**src/rtl/uart_tx.sv**
```systemverilog
// ---------------------------------------------------------------------------
// uart_tx -- 8N1 UART transmitter (LSB first, idle-high line).
//
// Takes one byte from a valid/ready producer and serializes it as
// start(0), d0..d7, [parity], stop(1). Each bit lasts BIT_TIME clocks.
//
// Optional feature macro: UART_TX_PARITY_EN
//   defined   : a parity bit (XOR of data, XOR PARITY_ODD) is inserted
//               between d7 and stop; the frame is 11*BIT_TIME clocks.
//   undefined : plain 8N1; the frame is 10*BIT_TIME clocks.
//
// Parameters:
//   BIT_TIME    clocks per serial bit, 2..255 (8-bit counter)
//   PARITY_ODD  0 = even parity, 1 = odd parity (parity build only)
//
// Ports:
//   clk       system clock, rising edge
//   reset     asynchronous, active-high reset
//   tx_valid  producer has a byte on tx_data
//   tx_data   byte to send, sampled only on accept
//   tx_ready  high in IDLE: a byte can be accepted this cycle
//   tx        registered serial line, idle high
//   tx_busy   frame in progress (START/DATA/PARITY/STOP)
//   tx_done   one-cycle pulse in the first IDLE cycle after STOP
// ---------------------------------------------------------------------------
module uart_tx #(
  parameter int BIT_TIME   = 16,
  parameter bit PARITY_ODD = 1'b0
) (
  input  logic       clk,
  input  logic       reset,
  input  logic       tx_valid,
  input  logic [7:0] tx_data,
  output logic       tx_ready,
  output logic       tx,
  output logic       tx_busy,
  output logic       tx_done
);

`ifdef UART_TX_PARITY_EN
  typedef enum logic [2:0] {S_IDLE, S_START, S_DATA, S_PARITY, S_STOP} state_t;
`else
  typedef enum logic [2:0] {S_IDLE, S_START, S_DATA, S_STOP} state_t;
`endif

  localparam logic [7:0] LAST_CNT = 8'(BIT_TIME - 1);

  state_t     r_state, w_state_nxt;
  logic [7:0] r_clk_cnt, w_clk_cnt_nxt;
  logic [2:0] r_bit_idx, w_bit_idx_nxt;
  logic [7:0] r_shift, w_shift_nxt;
  logic       r_tx, w_tx_nxt;
  logic       r_done, w_done_nxt;
  logic       w_last;

`ifndef UART_TX_PARITY_EN
  // Parity sense has no meaning in the 8N1 build.
  logic w_unused_parity_odd;
  assign w_unused_parity_odd = PARITY_ODD;
`endif

  assign w_last = (r_clk_cnt == LAST_CNT);

  // Next-state logic.
  // NOTE: every output of a combinational block gets a default first, so no
  // path through the case leaves a variable unassigned and infers a latch.
  always_comb begin
    w_state_nxt   = r_state;
    w_bit_idx_nxt = r_bit_idx;
    w_shift_nxt   = r_shift;
    w_done_nxt    = 1'b0;
    // The counter only runs inside a frame and wraps at the bit boundary.
    if (r_state == S_IDLE) w_clk_cnt_nxt = 8'd0;
    else if (w_last)       w_clk_cnt_nxt = 8'd0;
    else                   w_clk_cnt_nxt = r_clk_cnt + 8'd1;

    case (r_state)
      S_IDLE: begin
        if (tx_valid) begin
          w_state_nxt = S_START;
          w_shift_nxt = tx_data;
        end
      end
      S_START: begin
        if (w_last) begin
          w_state_nxt   = S_DATA;
          w_bit_idx_nxt = 3'd0;
        end
      end
      S_DATA: begin
        if (w_last) begin
          if (r_bit_idx == 3'd7) begin
`ifdef UART_TX_PARITY_EN
            w_state_nxt = S_PARITY;
`else
            w_state_nxt = S_STOP;
`endif
          end else begin
            w_bit_idx_nxt = r_bit_idx + 3'd1;
          end
        end
      end
`ifdef UART_TX_PARITY_EN
      S_PARITY: begin
        if (w_last) w_state_nxt = S_STOP;
      end
`endif
      S_STOP: begin
        if (w_last) begin
          w_state_nxt = S_IDLE;
          w_done_nxt  = 1'b1;
        end
      end
      default: w_state_nxt = S_IDLE;
    endcase
  end

  // Line value for the state being entered; registering it keeps tx glitch
  // free and puts the start bit on the line the cycle after accept.
  always_comb begin
    w_tx_nxt = 1'b1;
    case (w_state_nxt)
      S_IDLE:   w_tx_nxt = 1'b1;
      S_START:  w_tx_nxt = 1'b0;
      S_DATA:   w_tx_nxt = w_shift_nxt[w_bit_idx_nxt];
`ifdef UART_TX_PARITY_EN
      S_PARITY: w_tx_nxt = (^r_shift) ^ PARITY_ODD;
`endif
      S_STOP:   w_tx_nxt = 1'b1;
      default:  w_tx_nxt = 1'b1;
    endcase
  end

  // NOTE: state registers use non-blocking assignments so every flop samples
  // the pre-edge values regardless of statement order.
  always_ff @(posedge clk or posedge reset) begin
    if (reset) begin
      r_state   <= S_IDLE;
      r_clk_cnt <= 8'd0;
      r_bit_idx <= 3'd0;
      r_shift   <= 8'd0;
      r_tx      <= 1'b1;
      r_done    <= 1'b0;
    end else begin
      r_state   <= w_state_nxt;
      r_clk_cnt <= w_clk_cnt_nxt;
      r_bit_idx <= w_bit_idx_nxt;
      r_shift   <= w_shift_nxt;
      r_tx      <= w_tx_nxt;
      r_done    <= w_done_nxt;
    end
  end

  assign tx       = r_tx;
  assign tx_done  = r_done;
  assign tx_ready = (r_state == S_IDLE);
  assign tx_busy  = (r_state != S_IDLE);

endmodule

```
**config.mk**
```make
export PLATFORM = asap7
export DESIGN_NAME = uart_tx
export DESIGN_NICKNAME = d
export VERILOG_FILES = /design/src/rtl/uart_tx.sv
export SDC_FILE = /design/constraint.sdc
export NUM_CORES = 1
export LEC_CHECK = 0
export BUFFER_PORTS_ARGS = -buffer_cell BUFx4_ASAP7_75t_R
export CAP_MARGIN = 40
export CORE_MARGIN = 1
export CORE_UTILIZATION = 62
export CORNER = TC
export DETAILED_ROUTE_END_ITERATION = 10
export GPL_TIMING_DRIVEN = 1
export PLACE_DENSITY = 0.95
export SETUP_SLACK_MARGIN = 40.0
export SYNTH_ARGS = -nofsm -noshare
export SYNTH_HDL_FRONTEND = slang
export SYNTH_SLANG_ARGS = --single-unit
```
**constraint.sdc**
```tcl
# times in ps, capacitances in fF
create_clock -name clk -period 625 [get_ports clk]
set_input_delay 93.75 -clock clk [delete_from_list [all_inputs] [get_ports clk]]
set_output_delay 93.75 -clock clk [all_outputs]
set_load 1 [all_outputs]
```
==> impl_metrics.ini <==
[global_route]
grt_pass1_wl_um = 527
grt_max_degree = 24
grt-ovfl-total = 0
grt_pass1_vias = 1218
gr-usage-all-layers_pct = 6.99

[routing]
via_count = 1253
drtIter0Drc = 28
via_per_inst = 6.20
drc = 0
routedWlPerCell_um = 1.51
dr.pass1.iters = 4
wl_um = 306
ant_nets = 0

[layout]
syn_to_final_growth_pct = 18.2
drive_gt1_share_pct = 30.2
final_area_um2 = 22.3
diodes = 0
layout.nets = 174

[clock_network]
cts_hold_buf = 0
tritoncts = done
cts_resized = 0
cts.htree.levels = 1
root_buffer = BUFx2
cts_buffers = 3
postCtsSetupBuffers = 0
clkSinkCount = 23
insertion_delay_ps = 49
cts.reportedPaths.clkPinSlew_ps = 40
clk_path_buf_depth = 2

[power_and_ir_drop]
powerDensity_nw_per_um2 = 2530
ir_drop_mv = 2.09
power_leakage_nw = 18.5
power_uw = 56.4

[place]
place_area_um2 = 21.9
port_buffers = 14
place.gp.congestion = 0.495
dp_slack_ps = 274
hpwl_um = 234

[synthesis]
yosys_warnings = 1
ys_seq_area_share_pct = 46.2
syn_inst = 128
synth_top_flop_cell = DFFASRHQNx1
async_flop_share_pct = 100
syn_area_per_cell_um2 = 0.147
ys_ff_latch = 23
netlist_area_um2 = 18.9
synth_cell_types = 32

[timing]
slew_headroom_pct = 38.3
final_hold_viol_count = 0
finalSetupViolCount = 0
worstMarginPinSlew_ps = 197
fin_crit_ps = 377
finalMaxSlewViolations = 0
worst_slack_ps = 248
hold_ws_ps = 67.3
rsz0062_at_grt = no
fmax_mhz = 2650
fin_setup_tns_ps = 0
fin_crit_sh_pct = 60.4
finalClockSkew_ps = 4.62

[run_status]
status = complete, no violations

[worst_setup_path]
crit_fanout = 15
crit_start = r_state[1]$_DFF_PP0_
crit_arrival_ps = 284
critPathKind = register to output pin
timing.rr.start = r_state[1]$_DFF_PP0_
cp.required_ps = 531
critical_path.startpoint_type = register
cp-end-kind = output pin

[floorplanning]
die_h_um = 7.52
dieArea_um2 = 56.5
initial_core_util_pct = 64.1
core_area_um2 = 29.5
io_pins = 15
placementRows = 20
fp.dieW_um = 7.52

[hold_path]
hold_path.class = primary input to register
min_from = tx_data[5]

[run]
cap_violations = 0
## power by group
part | internal, mW | switching [mW] | total [mW]
combinational | 0.00146 | 0.00237 | 0.00384
sequential | 0.0275 | 0 | 0.0275
clock | 0.0117 | 0.0135 | 0.0251
total | 0.0406 | 0.0158 | 0.0564
## cell usage after synthesis, types with 2 or more instances
cell type / instances / area (µm²)
AND2x2: 6 / 0.525
AND3x1: 8 / 0.700
AND4x1: 5 / 0.510
AO21x1: 10 / 0.875
AO221x2: 4 / 0.642
AOI22x1: 2 / 0.292
BUFx2: 4 / 0.292
DFFASRHQNx1: 23 / 8.72
INVx1: 15 / 0.656
NAND2x1: 8 / 0.700
NOR2x1: 8 / 0.700
OA211x2: 5 / 0.583
OA21x2: 2 / 0.204
OAI21x1: 3 / 0.350
OR2x2: 2 / 0.175
OR3x1: 3 / 0.262
OR5x2: 2 / 0.262
XNOR2x2: 2 / 0.321
XOR2x2: 3 / 0.481
## kinds of logic (layout without fill, tap and decap cells)
family	Yosys count	count (layout)	synth area share, %
and+or+nand+nor	46	46	23.0
AOI/OAI and AO/OA	31	31	19.5
DFF	23	23	46.2
buffers and inverters	22	34	6.88
xor gates and xnor gates	5	5	4.25
other	1	23	0.232
## registers in the layout (all words and copies together) (netlist names)
name,cells
r_bit_idx,3
tx_done,1
r_clk_cnt,8
tx,1
r_state,2
r_shift,8
## stage by stage
step / utilization, % / instances
floorplan: - / 150
finish: 75.7 / 202
CTS: 75.7 / 202
global placement: 74.3 / 198
global route: 75.7 / 202
detailed placement: 74.3 / 198
## cell usage in the layout (no fill, tap or decap), drive strengths merged, types with 3 or more instances in the layout
| cell type | Yosys | final |
|---|---|---|
| DFFASRHQN | 23 | 23 |
| TIEHI | 1 | 23 |
| BUF | 6 | 18 |
| INV | 16 | 16 |
| AO21 | 11 | 11 |
| NOR2 | 8 | 8 |
| AND3 | 8 | 8 |
| NAND2 | 8 | 8 |
| AND2 | 6 | 6 |
| AND4 | 5 | 5 |
| OA211 | 5 | 5 |
| AO221 | 4 | 4 |
| OR3 | 3 | 3 |
| OAI21 | 3 | 3 |
| XOR2 | 3 | 3 |
## routing by layer
| metal | wire length (µm) | global-route usage [%] |
|---|---|---|
| M7 | 0 | 0 |
| M4 | 22 | 1.22 |
| M5 | 13 | 2.79 |
| M2 | 100 | 14.5 |
| M3 | 170 | 15.4 |
| M6 | 0 | 0 |
## worst paths after layout
check | to | slack, ps | cells after the start
worst min-delay path | r_shift[5]$_DFF_PP0_ | 67 | 2
worst max register to register | tx$_DFF_PP1_ | 272 | 7
min in group asynchronous | r_clk_cnt[2]$_DFF_PP0_ | 94 | 2
max in group asynchronous | tx$_DFF_PP1_ | 450 | 2
worst min register to register | r_shift[4]$_DFF_PP0_ | 69 | 2
worst max-delay path | tx_busy | 248 | 3
## cell type report
class	count	area (µm²)
multi-input combinational	82	8.81
sequential	23	8.72
fill	170	7.16
timing repair buffer	14	1.43
tap	40	1.17
tie	23	1.01
inverter	16	0.744
clock buffer	4	0.423
## critical path, stage by stage (launching register included)
cell and delay [ps]:
DFFASRHQNx1 114, AND2x2 46, INVx1 33, BUFx4 39
No activity file was read; power rests on OpenSTA's default activity.
